$ cat src/rtl/alu_pkg.sv
// Shared opcode encodings and flag bit positions for the 16-bit ALU.
package alu_pkg;

  typedef enum logic [4:0] {
    OP_ADD  = 5'b00000,
    OP_MUL  = 5'b00001,
    OP_SUB  = 5'b00010,
    OP_DIV  = 5'b00011,
    OP_NOT  = 5'b00100,
    OP_AND  = 5'b00101,
    OP_OR   = 5'b00110,
    OP_XOR  = 5'b00111,
    OP_INC  = 5'b01000,
    OP_CMP  = 5'b01001,
    OP_RR   = 5'b01010,
    OP_RL   = 5'b01011,
    OP_SETB = 5'b01100,
    OP_CLRB = 5'b01101,
    OP_SETF = 5'b01110,
    OP_SWAP = 5'b01111
  } opcode_e;

  localparam int unsigned FLG_C = 0;
  localparam int unsigned FLG_V = 1;
  localparam int unsigned FLG_G = 2;
  localparam int unsigned FLG_E = 3;
  localparam int unsigned FLG_N = 6;
  localparam int unsigned FLG_Z = 7;

endpackage

$ cat src/rtl/alu_datapath.sv
// Combinational next-state computation for the ALU result and flag registers.
// Opcodes with MSB set (NOP) fall through to the hold path.
module alu_datapath
  import alu_pkg::*;
(
  input  logic [4:0]  opcode,
  input  logic [15:0] operand_1,
  input  logic [15:0] operand_2,
  input  logic [3:0]  bit_position,
  input  logic [15:0] cur_result_0,
  input  logic [15:0] cur_result_1,
  input  logic [15:0] cur_flags,
  output logic [15:0] next_result_0,
  output logic [15:0] next_result_1,
  output logic [15:0] next_flags
);

  logic [16:0] sum;
  logic [16:0] diff;
  logic [31:0] prod;
  logic [15:0] bit_mask;
  logic        update_flags;
  logic        c, v, g, e, n, z;

  assign sum      = {1'b0, operand_1} + {1'b0, operand_2};
  assign diff     = {1'b0, operand_1} - {1'b0, operand_2};
  assign prod     = {16'h0000, operand_1} * {16'h0000, operand_2};
  assign bit_mask = 16'h0001 << bit_position;

  // Select results and arithmetic flags per opcode, then fold into the flag word.
  always_comb begin
    next_result_0 = cur_result_0;
    next_result_1 = '0;
    update_flags  = 1'b1;
    c = 1'b0;
    v = 1'b0;
    g = 1'b0;
    e = 1'b0;
    case (opcode)
      OP_ADD: begin
        next_result_0 = sum[15:0];
        c = sum[16];
        v = (operand_1[15] == operand_2[15]) && (sum[15] != operand_1[15]);
      end
      OP_MUL: begin
        next_result_0 = prod[15:0];
        next_result_1 = prod[31:16];
        c = (prod[31:16] != '0);
        v = (prod[31:16] != '0);
      end
      OP_SUB: begin
        next_result_0 = diff[15:0];
        c = diff[16];
        v = (operand_1[15] != operand_2[15]) && (diff[15] != operand_1[15]);
      end
      OP_DIV: begin
        if (operand_2 == '0) begin
          next_result_0 = '1;
          next_result_1 = operand_1;
          v = 1'b1;
        end else begin
          next_result_0 = operand_1 / operand_2;
          next_result_1 = operand_1 % operand_2;
        end
      end
      OP_NOT:  next_result_0 = ~operand_1;
      OP_AND:  next_result_0 = operand_1 & operand_2;
      OP_OR:   next_result_0 = operand_1 | operand_2;
      OP_XOR:  next_result_0 = operand_1 ^ operand_2;
      OP_INC: begin
        next_result_0 = operand_1 + 16'h0001;
        c = (operand_1 == '1);
        v = (operand_1 == '1);
      end
      OP_CMP: begin
        next_result_1 = cur_result_1;
        c = diff[16];
        e = (diff[15:0] == '0);
        g = !diff[16] && (diff[15:0] != '0);
      end
      OP_RR: begin
        next_result_0 = {operand_1[0], operand_1[15:1]};
        c = operand_1[0];
      end
      OP_RL: begin
        next_result_0 = {operand_1[14:0], operand_1[15]};
        c = operand_1[15];
      end
      OP_SETB: next_result_0 = operand_1 | bit_mask;
      OP_CLRB: next_result_0 = operand_1 & ~bit_mask;
      OP_SWAP: next_result_0 = {operand_1[7:0], operand_1[15:8]};
      default: begin
        next_result_1 = cur_result_1;
        update_flags  = 1'b0;
      end
    endcase

    if (opcode == OP_CMP) begin
      n = diff[15];
      z = e;
    end else begin
      n = next_result_0[15];
      z = (next_result_0 == '0);
    end

    next_flags = cur_flags;
    if (opcode == OP_SETF) begin
      next_flags[bit_position] = 1'b1;
    end else if (update_flags) begin
      next_flags[FLG_C] = c;
      next_flags[FLG_V] = v;
      next_flags[FLG_G] = g;
      next_flags[FLG_E] = e;
      next_flags[FLG_N] = n;
      next_flags[FLG_Z] = z;
    end
  end

endmodule

$ cat src/rtl/alu.sv
// 16-bit registered ALU: output registers with asynchronous active-low reset.
module alu
  import alu_pkg::*;
(
  input  logic        clk,
  input  logic        rst_n,
  input  logic [4:0]  opcode,
  input  logic [15:0] operand_1,
  input  logic [15:0] operand_2,
  input  logic [3:0]  bit_position,
  output logic [15:0] result_0,
  output logic [15:0] result_1,
  output logic [15:0] flag_reg
);

  logic [15:0] next_result_0;
  logic [15:0] next_result_1;
  logic [15:0] next_flags;

  alu_datapath u_datapath (
    .opcode        (opcode),
    .operand_1     (operand_1),
    .operand_2     (operand_2),
    .bit_position  (bit_position),
    .cur_result_0  (result_0),
    .cur_result_1  (result_1),
    .cur_flags     (flag_reg),
    .next_result_0 (next_result_0),
    .next_result_1 (next_result_1),
    .next_flags    (next_flags)
  );

  // Capture the datapath outputs every cycle; reset clears everything immediately.
  always_ff @(posedge clk or negedge rst_n) begin
    if (!rst_n) begin
      result_0 <= '0;
      result_1 <= '0;
      flag_reg <= '0;
    end else begin
      result_0 <= next_result_0;
      result_1 <= next_result_1;
      flag_reg <= next_flags;
    end
  end

endmodule

$ cat config.mk
export PLATFORM = ihp-sg13g2
export DESIGN_NAME = alu
export DESIGN_NICKNAME = d
export VERILOG_FILES = /design/src/rtl/alu_pkg.sv /design/src/rtl/alu_datapath.sv /design/src/rtl/alu.sv
export SDC_FILE = /design/constraint.sdc
export NUM_CORES = 1
export LEC_CHECK = 0
export ABC_CLOCK_PERIOD_IN_PS = 19300
export CAP_MARGIN = 15
export CELL_PAD_IN_SITES_DETAIL_PLACEMENT = 0
export CELL_PAD_IN_SITES_GLOBAL_PLACEMENT = 1
export CORE_UTILIZATION = 51
export DETAILED_ROUTE_END_ITERATION = 6
export DONT_BUFFER_PORTS = 1
export GPL_ROUTABILITY_DRIVEN = 1
export MAX_ROUTING_LAYER = Metal4
export PLACE_DENSITY_LB_ADDON = 0.12
export SKIP_LAST_GASP = 1
export SLEW_MARGIN = 40
export SYNTH_ARGS = -nofsm -noshare
export SYNTH_HDL_FRONTEND = slang
export SYNTH_SLANG_ARGS = --single-unit
export TNS_END_PERCENT = 5
$ cat constraint.sdc
create_clock -name clk -period 19.3 [get_ports clk]
set_input_delay 0.965 -clock clk [delete_from_list [all_inputs] [get_ports clk]]
set_output_delay 0.965 -clock clk [all_outputs]
set_load 0.005 [all_outputs]
## Word level (Yosys, flattened, before mapping)

Index checks and enable logic that the tools add are counted.

| storage, ports and cells | value |
|---|---|
| word-level logic and storage cells | 75 |
| bits in read-only memories | 0 |
| input bits | 43 |
| RAM bits | 0 |
| register bits | 48 |
| memories | 0 |
| output and inout bits | 48 |
| bits in latches | 0 |

| cells by class | value |
|---|---|
| eq/ne operators | 20 |
| reductions and logical operators | 16 |
| $add $sub $neg | 3 |
| bitwise operators | 8 |
| order comparisons | 2 |
| shifts and indexed selects | 1 |
| multipliers | 1 |
| divide/modulo/power cells | 2 |
| muxes and demuxes | 18 |

Operators with widths:

| kind | count |
|---|---|
| $pmux W16 S14 | 1 |
| $logic_not A16 Y1 | 3 |
| $or A16 B16 Y16 | 3 |
| $pmux W16 S3 | 1 |
| $eq A5 B4 Y1 const B | 8 |
| $and A16 B16 Y16 | 2 |
| $mul A16 B16 Y32 | 1 |
| $mux W16 | 2 |
| $not A16 Y16 | 2 |
| $reduce_bool A16 Y1 | 2 |
| $eq A5 B3 Y1 const B | 4 |
| $add A16 B16 Y17 | 1 |
| $sub A16 B16 Y17 | 1 |
| $add A16 B1 Y16 const B | 1 |
| $div A16 B16 Y16 | 1 |
| $eq A16 B16 Y1 const B | 1 |
| $mod A16 B16 Y16 | 1 |
| $shl A1 B4 Y16 const A | 1 |
| $xor A16 B16 Y16 | 1 |
| $reduce_or A15 Y1 | 1 |
| $reduce_or A12 Y1 | 1 |
| $eq A5 B2 Y1 const B | 2 |
| $mux W4 | 2 |
| $mux W1 | 7 |
| 15 further kinds | 21 |

## Depth between registers and ports, before layout

Gate-level depths: netlist (run 1).

| logic depth | value |
|---|---|
| word-level depth | 8 |
| mapped depth | 146 |
| mapped depth without buffers | 97 |

## Modules after synthesis

Synthesis (run 1) repeated with hierarchy kept, for this count alone.

| unflattened totals | value |
|---|---|
| cells, all modules | 4838 |
| area total of the unflattened synthesis | 50295.2 um^2 |

Modules (own cells, without submodules):

| module | area each (um^2) | sequential area each (um^2) | cells each | instances |
|---|---|---|---|---|
| alu_datapath | 47943.8 | 0.0 | 4790 | 1 |
| alu | 2351.5 | 2351.5 | 48 | 1 |

## Worst setup path before layout (run 1)

No wires, ideal clock.

| timing path | value |
|---|---|
| path type | input -> register |
| start point | input port operand_2[3] |
| end point | register result_1[0] |
| setup time | 119 ps |
| stages | 132 |
| buffers on the path | 36 |
| data arrival time | 16430 ps |
| slack | 2752 ps |
| required time | 19181 ps |
| cell sequence | buf_4 > or4_1 > buf_4 > nor4_1 > a21oi_2 > and4_1 > buf_4 > or4_1 > buf_4 > o21ai_1 > a22oi_1 > buf_4 > nor4_1 > nor3_2 > buf_8 > o21ai_1 > nand3_1 > buf_2 > (+96 left out) > a221oi_1 > nor3_2 > a221oi_1 > nand3b_1 > a21oi_1 > a221oi_1 > o21ai_1 > nand3_1 > a21o_1 > buf_4 > a221oi_1 > o21ai_1 > a22oi_1 > buf_8 > buf_16 > nand2_2 > xnor2_1 > a21o_1 |

| between the ends | value |
|---|---|
| cells in the longest elaborated chain, start to end | 3 |
| elaborated cells on any way between the ends | 5 |
| those cells by class | mul (1); div (1); mux (2); reduce/logical (1) |

Ends and longest elaborated chain:

| element | RTL line | source |
|---|---|---|
| from (decl) | alu.sv:9 | `input logic [15:0] operand_2,` |
| $mod A16 B16 Y16 / $logic_not A16 Y1 (equally long branches) | alu_datapath.sv:63, alu_datapath.sv:57 |  |
| $mux W16 | alu_datapath.sv:57 | `if (operand_2 == '0) begin` |
| $pmux W16 S3 * | alu_datapath.sv:39 | `case (opcode)` |
| to (signal assigned) | alu.sv:41 | `result_1 <= next_result_1;` |
| to (decl) | alu.sv:12 | `output logic [15:0] result_1,` |

Every way passes the cells marked *; elsewhere a longest branch is shown, timed or not.
A chain may end at the register's enable or synchronous reset.

## Worst setup path after layout (run 1)

| timing path | value |
|---|---|
| start point | input port operand_2[13] |
| end point | register result_1[2] |

Same word-level chain as after synthesis.

==> summary.txt, run 1 <==
Global routing
  – Global route hottest layer: Metal2
  – Largest net degree at the start of global routing: 94
  – Vias in the first global route: 29.9k
  – Grt ovf: 0
  – Initial antenna violation count: 0
  – Metal4 Usage GRT: 0.00937
  – GR Layer Usage Metal2: 0.346
  – First-pass GRT wire length: 221000 um
  – Gr usage total: 0.214
  – Metal3 Use GR: 0.271

CTS
  – # H-tree levels: 3
  – Clk slew on worst S/H paths: 0.02 ns
  – CTS tree: built
  – Clock sinks: 48
  – Root buffer cell: buf_16
  – CTS max path bufs: 2
  – Post-CTS Hold Buffers: 0
  – CTS Buf Count: 9
  – Skew-Pair Late Insertion Delay: 0.17 ns

STA
  – Layout Skew: 0.00409 ns
  – Max Freq: 54.8 MHz
  – Slew Limit Fails: 0
  – Rel. slew slack: 0.445
  – Crit share post-route: 0.945
  – Setup violators final: 0
  – Min Tclk post-route: 18.25 ns
  – Max-fanout violation count: 0
  – Slew @ Worst Pin: 1.39 ns
  – Final hold viol count: 0

Routing
  – DR iter-0 viols: 2474
  – DR vias/cell: 7.24
  – Post-route ant nets: 0
  – DR pass1 iterations: 5
  – Total Wirelength: 152000 um
  – Routed len/inst: 33.6 um
  – Via Count: 32.7k
  – DRC Markers: 0

Setup path
  – Crit path kind: in -> reg
  – CP delay by family, top: compound AO/OA/AOI/OAI gates
  – Setup crit start kind: input port
  – Worst Setup End Kind: flop
  – Max FO, Critical Path: 42
  – Worst Path Arrival: 18.29 ns
  – CP max stage delay: 0.31 ns
  – Cell repeated most along the worst path: a221oi_1
  – Required time of the critical path: 19.34 ns
  – Crit path buffers/inverters: 17
  – CP max-delay cell: or4_1

Placed design
  – Post-DP HPWL: 113000 um
  – Final GP Congestion: 0.679
  – Number of port buffers: 0
  – Post-DP Area: 46000 um^2

Floorplanning
  – Die Area: 122000 um^2
  – Chip Height: 349 um
  – Top Ports: 91
  – Site row count: 82
  – Core area: 97200 um^2
  – Initial core utilization: 0.517
  – N_taps: 0
  – Chip Width: 349 um

Pwr
  – Leakage: 3.24 uW
  – Pwr Total: 1670 uW
  – Max VDD drop: 0.00323 V
  – Power density over the cells: 35.3 nW/um^2

Worst hold path
  – Min-delay worst type: reg -> reg

Cells and area
  – Share of cells above drive strength 1: 0.0292
  – Final net count: 4561
  – Antenna fix cells: 0
  – Fillers: 6305
  – Area growth from synthesis to layout: -5.89%
  – Core Util, Final: 0.487
  – Most frequent cells in the layout: nand2_1 (658), xnor2_1 (547), nor2_1 (487)
  – Most common cell after layout, fill and taps aside: nand2_1
  – Design area: 47300 um^2

Synth
  – Sequential share of the synthesized area: 0.0468
  – Synthesized area: 50300 um^2
  – Main synth FF type: dfrbpq_1
  – Syn Area/Cell: 10.5 um^2
  – Yosys warning total: 1
  – Net count after synthesis: 4828
  – Cells after synthesis: 4785
  – Number of library cell types mapped by synthesis: 41
  – Post-synthesis register bit count: 48

Run
  – Max-cap viol count: 0

Outcome
  – Status: complete, no violations
==> logic make-up after synthesis <==
logic type      share of synthesized area
simple gates                        0.368
xor+xnor                            0.199
mux                                0.0192
compound gates                      0.241
flops                              0.0468
buf+inv                             0.126
==> synth_stat cells, types with 26 or more instances <==
library cell / count / area (um^2)
nor4_1: 57 / 621
o21ai_1: 480 / 4350
and3_1: 38 / 483
a21o_1: 125 / 1590
and2_1: 143 / 1300
nand3b_1: 26 / 330
nor3_1: 103 / 934
a22oi_1: 104 / 1130
a221oi_1: 125 / 1810
mux2_1: 51 / 925
or2_1: 103 / 934
xnor2_1: 547 / 7940
buf_2: 107 / 971
or4_1: 32 / 464
nand3_1: 115 / 1040
nand4_1: 63 / 686
a21oi_1: 338 / 3070
and4_1: 29 / 421
buf_1: 300 / 2180
dfrbpq_1: 48 / 2350
buf_8: 32 / 755
nand2_1: 658 / 4780
nor2b_1: 78 / 708
inv_1: 119 / 648
nand2b_1: 117 / 1060
xor2_1: 142 / 2060
buf_4: 118 / 1710
nor2_1: 491 / 3560
==> what timing repair did <==
| action | CTS | global route |
|---|---|---|
| endpoints found under the setup margin | 17 | 18 |
| pin swaps | 1 | 61 |
| setup buffers | 1 | 88 |
| resized for setup | 0 | 37 |
| gates cloned | 0 | 0 |
==> path summary, 6_finish.rpt <==
check	from	endpoint	slack, ns	cells after the start
min reg2reg	flag_reg[14]	flag_reg[14]	0.30	1
max in group asynchronous	rst_n	result_0[13]	18.36	0
max reg2reg	result_0[11]	flag_reg[7]	16.51	12
max	operand_2[13]	result_1[2]	1.05	113
min in group asynchronous	rst_n	result_0[15]	0.90	0
min	flag_reg[14]	flag_reg[14]	0.30	1
==> per-layer routing <==
metal,vias to the layer above,wire length (um)
Metal1,15600,-
Metal3,1688,72900
Metal4,0,12900
Metal2,15400,65900
Metal5,-,0
==> area by class of cell <==
class / count / area [um^2] / area share
clock buffer: 9 / 408 / 0.00863
inverter: 120 / 655 / 0.0138
timing repair buffer: 280 / 2160 / 0.0458
sequential: 48 / 2350 / 0.0497
multi-input combinational: 4059 / 41700 / 0.882
==> metrics by stage <==
stage          hold slack, ns  TNS (ns)  worst slack (ns)  cells
6_report                0.297         0              1.05   4516
5_1_grt                 0.317     -1.22            -0.141   4516
4_1_cts                 0.301         0            0.0822   4428
3_5_place_dp            0.294     -5.76            -0.433   4418
3_3_place_gp            0.293    -0.274           -0.0809   4418
2_1_floorplan           0.270         0              2.75   4785
==> power by group <==
| group | total, uW | switching, uW | internal, uW |
|---|---|---|---|
| logic | 1390 | 849 | 537 |
| clock network | 103 | 32.8 | 67.8 |
| registers | 180 | 17.8 | 162 |
| total | 1670 | 899 | 767 |
==> worst reg2reg max path: stages (launching register included) <==
cell      delay, ns
dfrbpq_1       0.21
a22oi_1        0.09
nand4_1        0.38
a221oi_1       0.38
o21ai_1        0.29
nor4_1         0.20
nand2b_1       0.16
or4_1          0.19
or4_1          0.19
or4_1          0.19
nor4_1         0.20
nand2b_1       0.13
o21ai_1        0.05
(Power assumes the default switching activity.)
==> run 2: changes to the inputs <==
--- a/config.mk
+++ b/config.mk
@@ -15,9 +15,11 @@
 export GPL_ROUTABILITY_DRIVEN = 1
 export MAX_ROUTING_LAYER = Metal4
 export PLACE_DENSITY_LB_ADDON = 0.12
+export REMOVE_ABC_BUFFERS = 1
 export SKIP_LAST_GASP = 1
 export SLEW_MARGIN = 40
 export SYNTH_ARGS = -nofsm -noshare
 export SYNTH_HDL_FRONTEND = slang
+export SYNTH_HIERARCHICAL = 1
 export SYNTH_SLANG_ARGS = --single-unit
 export TNS_END_PERCENT = 5
==> run 2 against run 1 <==
  * Flip-flop and latch count stayed put
  * Synthesized cell count increased by 1.1%
  * Combinational power up 9%
  * Largest cell class unchanged
  * Critical path type unchanged
  * Wire length decreased by 3.1%
  * Global-route usage down 0.54 points
  * Cell area decreased by 0.78%
==> summary.txt, run 2 <==
Cells and area
  – Antenna fix cells: 0 (unchanged)
  – Most common cell after layout, fill and taps aside: nand2_1
  – Area growth from synthesis to layout: -6.69%
  – Design area: 46900 um^2 (-0.78%)
  – Most frequent cells in the layout: nand2_1 (718), xnor2_1 (515), nor2_1 (489)
  – Register area: 2350 um^2 (unchanged)
  – Share of cells above drive strength 1: 0.0240 (-0.00521)
  – Layout Cells excl Fill: 4496 (-0.44%)
  – Fillers: 6368 (+1.0%)
  – Final net count: 4541 (-0.44%)
  – Area occupied by multi-input gates: 41900 um^2 (+0.42%)

Worst hold path
  – Hold EP: flag_reg[10]
  – Hold_sp: flag_reg[10]
  – Min-delay worst type: reg -> reg
  – Hold Path Depth: 1 (unchanged)

STA
  – Max-fanout violation count: 0 (unchanged)
  – Worst setup margin: 1.26 ns (+0.204 ns)
  – Slew @ Worst Pin: 0.731 ns (-0.662 ns)
  – Crit share post-route: 0.935 (-0.0106)
  – Min Tclk post-route: 18.04 ns (-0.204 ns)
  – Layout Skew: 0.00195 ns (-0.00214 ns)
  – Max Freq: 55.4 MHz (+1.1%)
  – Setup violators final: 0 (unchanged)
  – Rel. slew slack: 0.709 (+0.264)
  – RSZ-0062 raised after global routing: true
  – Slew Limit Fails: 0 (unchanged)
  – Final hold viol count: 0 (unchanged)

Placed design
  – Post-DP HPWL: 110000 um (-2.3%)
  – Final GP Congestion: 0.663 (-2.3%)
  – Placed Cells: 4434 (+0.36%)
  – Post-DP Area: 46100 um^2 (about the same)
  – Place WS: 0.0108 ns (+0.444 ns)
  – Number of port buffers: 0 (unchanged)

CTS
  – Root buffer cell: buf_16
  – CTS max path bufs: 2 (unchanged)
  – Clk slew on worst S/H paths: 0.03 ns (about the same)
  – Clock sinks: 48 (unchanged)
  – CTS Buf Count: 9 (unchanged)
  – Skew-Pair Late Insertion Delay: 0.17 ns (about the same)
  – # H-tree levels: 3 (unchanged)
  – CTS tree: built

Setup path
  – Crit path kind: in -> reg
  – R2r endpoint: flag_reg[7]
  – Worst R2R Path Depth: 13 (+1)
  – Cell repeated most along the worst path: buf_1
  – Required time of the critical path: 19.34 ns (about the same)
  – Worst reg2reg setup slack: 16.94 ns (+0.43 ns)
  – CP max stage delay: 0.32 ns (about the same)
  – FF-to-FF Start: result_0[11]
  – Worst Path Arrival: 18.08 ns (-0.21 ns)
  – CP max-delay cell: a221oi_1
  – Max FO, Critical Path: 36 (-14%)
  – Worst Setup End Kind: flop
  – Setup crit start kind: input port

Pwr
  – Leakage: 3.24 uW (about the same)
  – Max VDD drop: 0.00243 V (-25%)
  – Power density over the cells: 38.5 nW/um^2 (+9.0%)

Synth
  – XOR/XNOR Fraction of Synth Area: 0.190 (-0.00938)
  – Synth area leaders: xnor2_1 (15%), nand2_1 (10%), o21ai_1 (7.8%), nor2_1 (7.1%), a21oi_1 (6.2%)
  – Area leader, netlist: xnor2_1
  – Number of library cell types mapped by synthesis: 40 (-2.4%)
  – Largest family of logic cells by synthesized area: simple AND/OR/NAND/NOR gates
  – Sequential share of the synthesized area: 0.0468 (about the same)
  – Yosys warning total: 4 (+3)
  – Cells after synthesis: 4838 (+1.1%)
  – Compound-cell area share of the yosys netlist: 0.248 (+0.00651)
  – Main synth FF type: dfrbpq_1
  – Post-synthesis simple-gate area fraction: 0.380 (+0.0117)
  – Top cell type's share of synthesized area: 0.149 (-0.00935)
  – Post-synthesis register bit count: 48 (unchanged)
  – Mux cell area share after synthesis: 0.0152 (-0.00402)
  – Most frequent cell after synthesis: nand2_1
  – Synthesized area: 50300 um^2 (about the same)
  – Syn Area/Cell: 10.4 um^2 (-1.0%)
  – Synth cell count leaders: nand2_1 (718), xnor2_1 (515), nor2_1 (489)

Routing
  – DR vias/cell: 7.30 (+0.83%)
  – Via Count: 32.8k (+0.38%)
  – DR iter-0 viols: 2798 (+13%)
  – Post-route ant nets: 0 (unchanged)
  – Routed len/inst: 32.7 um (-2.7%)
  – Total Wirelength: 147000 um (-3.1%)
  – DRC Markers: 0 (unchanged)
  – DR pass1 iterations: 5 (unchanged)

Floorplanning
  – N_taps: 0 (unchanged)
  – Site row count: 82 (unchanged)
  – Chip Width: 349 um (about the same)
  – Initial core utilization: 0.518 (about the same)
  – Die Area: 122000 um^2 (about the same)
  – Chip Height: 349 um (about the same)
  – Core area: 97200 um^2 (unchanged)
  – Top Ports: 91 (unchanged)

Run
  – Max-cap viol count: 0 (unchanged)

Global routing
  – Grt ovf: 0 (unchanged)
  – Gr usage total: 0.208 (-0.00538)
  – Vias in the first global route: 30.2k (+0.76%)
  – First-pass GRT wire length: 217000 um (-1.8%)
  – Largest net degree at the start of global routing: 88 (-6.4%)
  – Initial antenna violation count: 0 (unchanged)

Outcome
  – Status: complete, no violations
[run 2: worst max path at each step]
stage / end / startpoint / slack [ns] / cells after the start
final: result_1[1] / operand_2[12] / 1.26 / 109
after global routing: result_1[1] / operand_2[6] / -0.11 / 104
after CTS: flag_reg[1] / operand_2[6] / 0.16 / 96
after detailed placement: flag_reg[1] / operand_2[6] / 0.01 / 96
after global placement: flag_reg[1] / operand_2[6] / 0.43 / 96
after floorplan: result_1[1] / operand_2[12] / 1.12 / 87
[run 2: cell type report]
type / instances / share of cell area
multi-input combinational: 4101 / 0.893
sequential: 48 / 0.0501
timing repair buffer: 212 / 0.0338
inverter: 126 / 0.0147
clock buffer: 9 / 0.00870
[run 2: routing by layer]
metal | wire length, um | global-route usage | part of all wire
Metal5 | 0 | - | 0
Metal4 | 10700 | 0.00308 | 0.073
Metal3 | 69900 | 0.262 | 0.48
Metal2 | 66200 | 0.346 | 0.45
[run 2: report_power, final]
part	switching, uW	internal [uW]	total, uW
clock	36.4	67.8	107
sequential	19.9	166	186
combinational	935	578	1510
[run 2: timing repair]
action                     in CTS  in global routing
hold buffers                    0                  0
setup endpoints to repair       0                 24
gates resized for setup         0                  5
setup buffers                   0                 53
[run 2: cells by family (layout without fill, tap and decap cells)]
family	Yosys count	in the layout
simple gates	2202	2202
compound gates	1200	1200
buf+inv	689	347
xor+xnor	657	657
flops	48	48
mux	42	42
[run 2: metrics by stage]
step | hold slack, ns | total power, uW | utilization | TNS (ns)
final | 0.297 | 1810 | 0.483 | 0
after global routing | 0.309 | 1960 | 0.483 | -0.525
after CTS | 0.302 | 1780 | 0.478 | 0
after detailed placement | 0.294 | 1670 | 0.474 | 0
after global placement | 0.291 | 1660 | 0.474 | 0
after floorplan | 0.273 | 1290 | - | 0
[run 2: critical path: cells and delay by family]
kind | cells | cell delay, ns
AOI/OAI and AO/OA | 35 | 5.39
buffers and inverters | 21 | 3.00
muxes | 3 | 0.54
and+or+nand+nor | 46 | 7.55
xor gates and xnor gates | 4 | 0.59
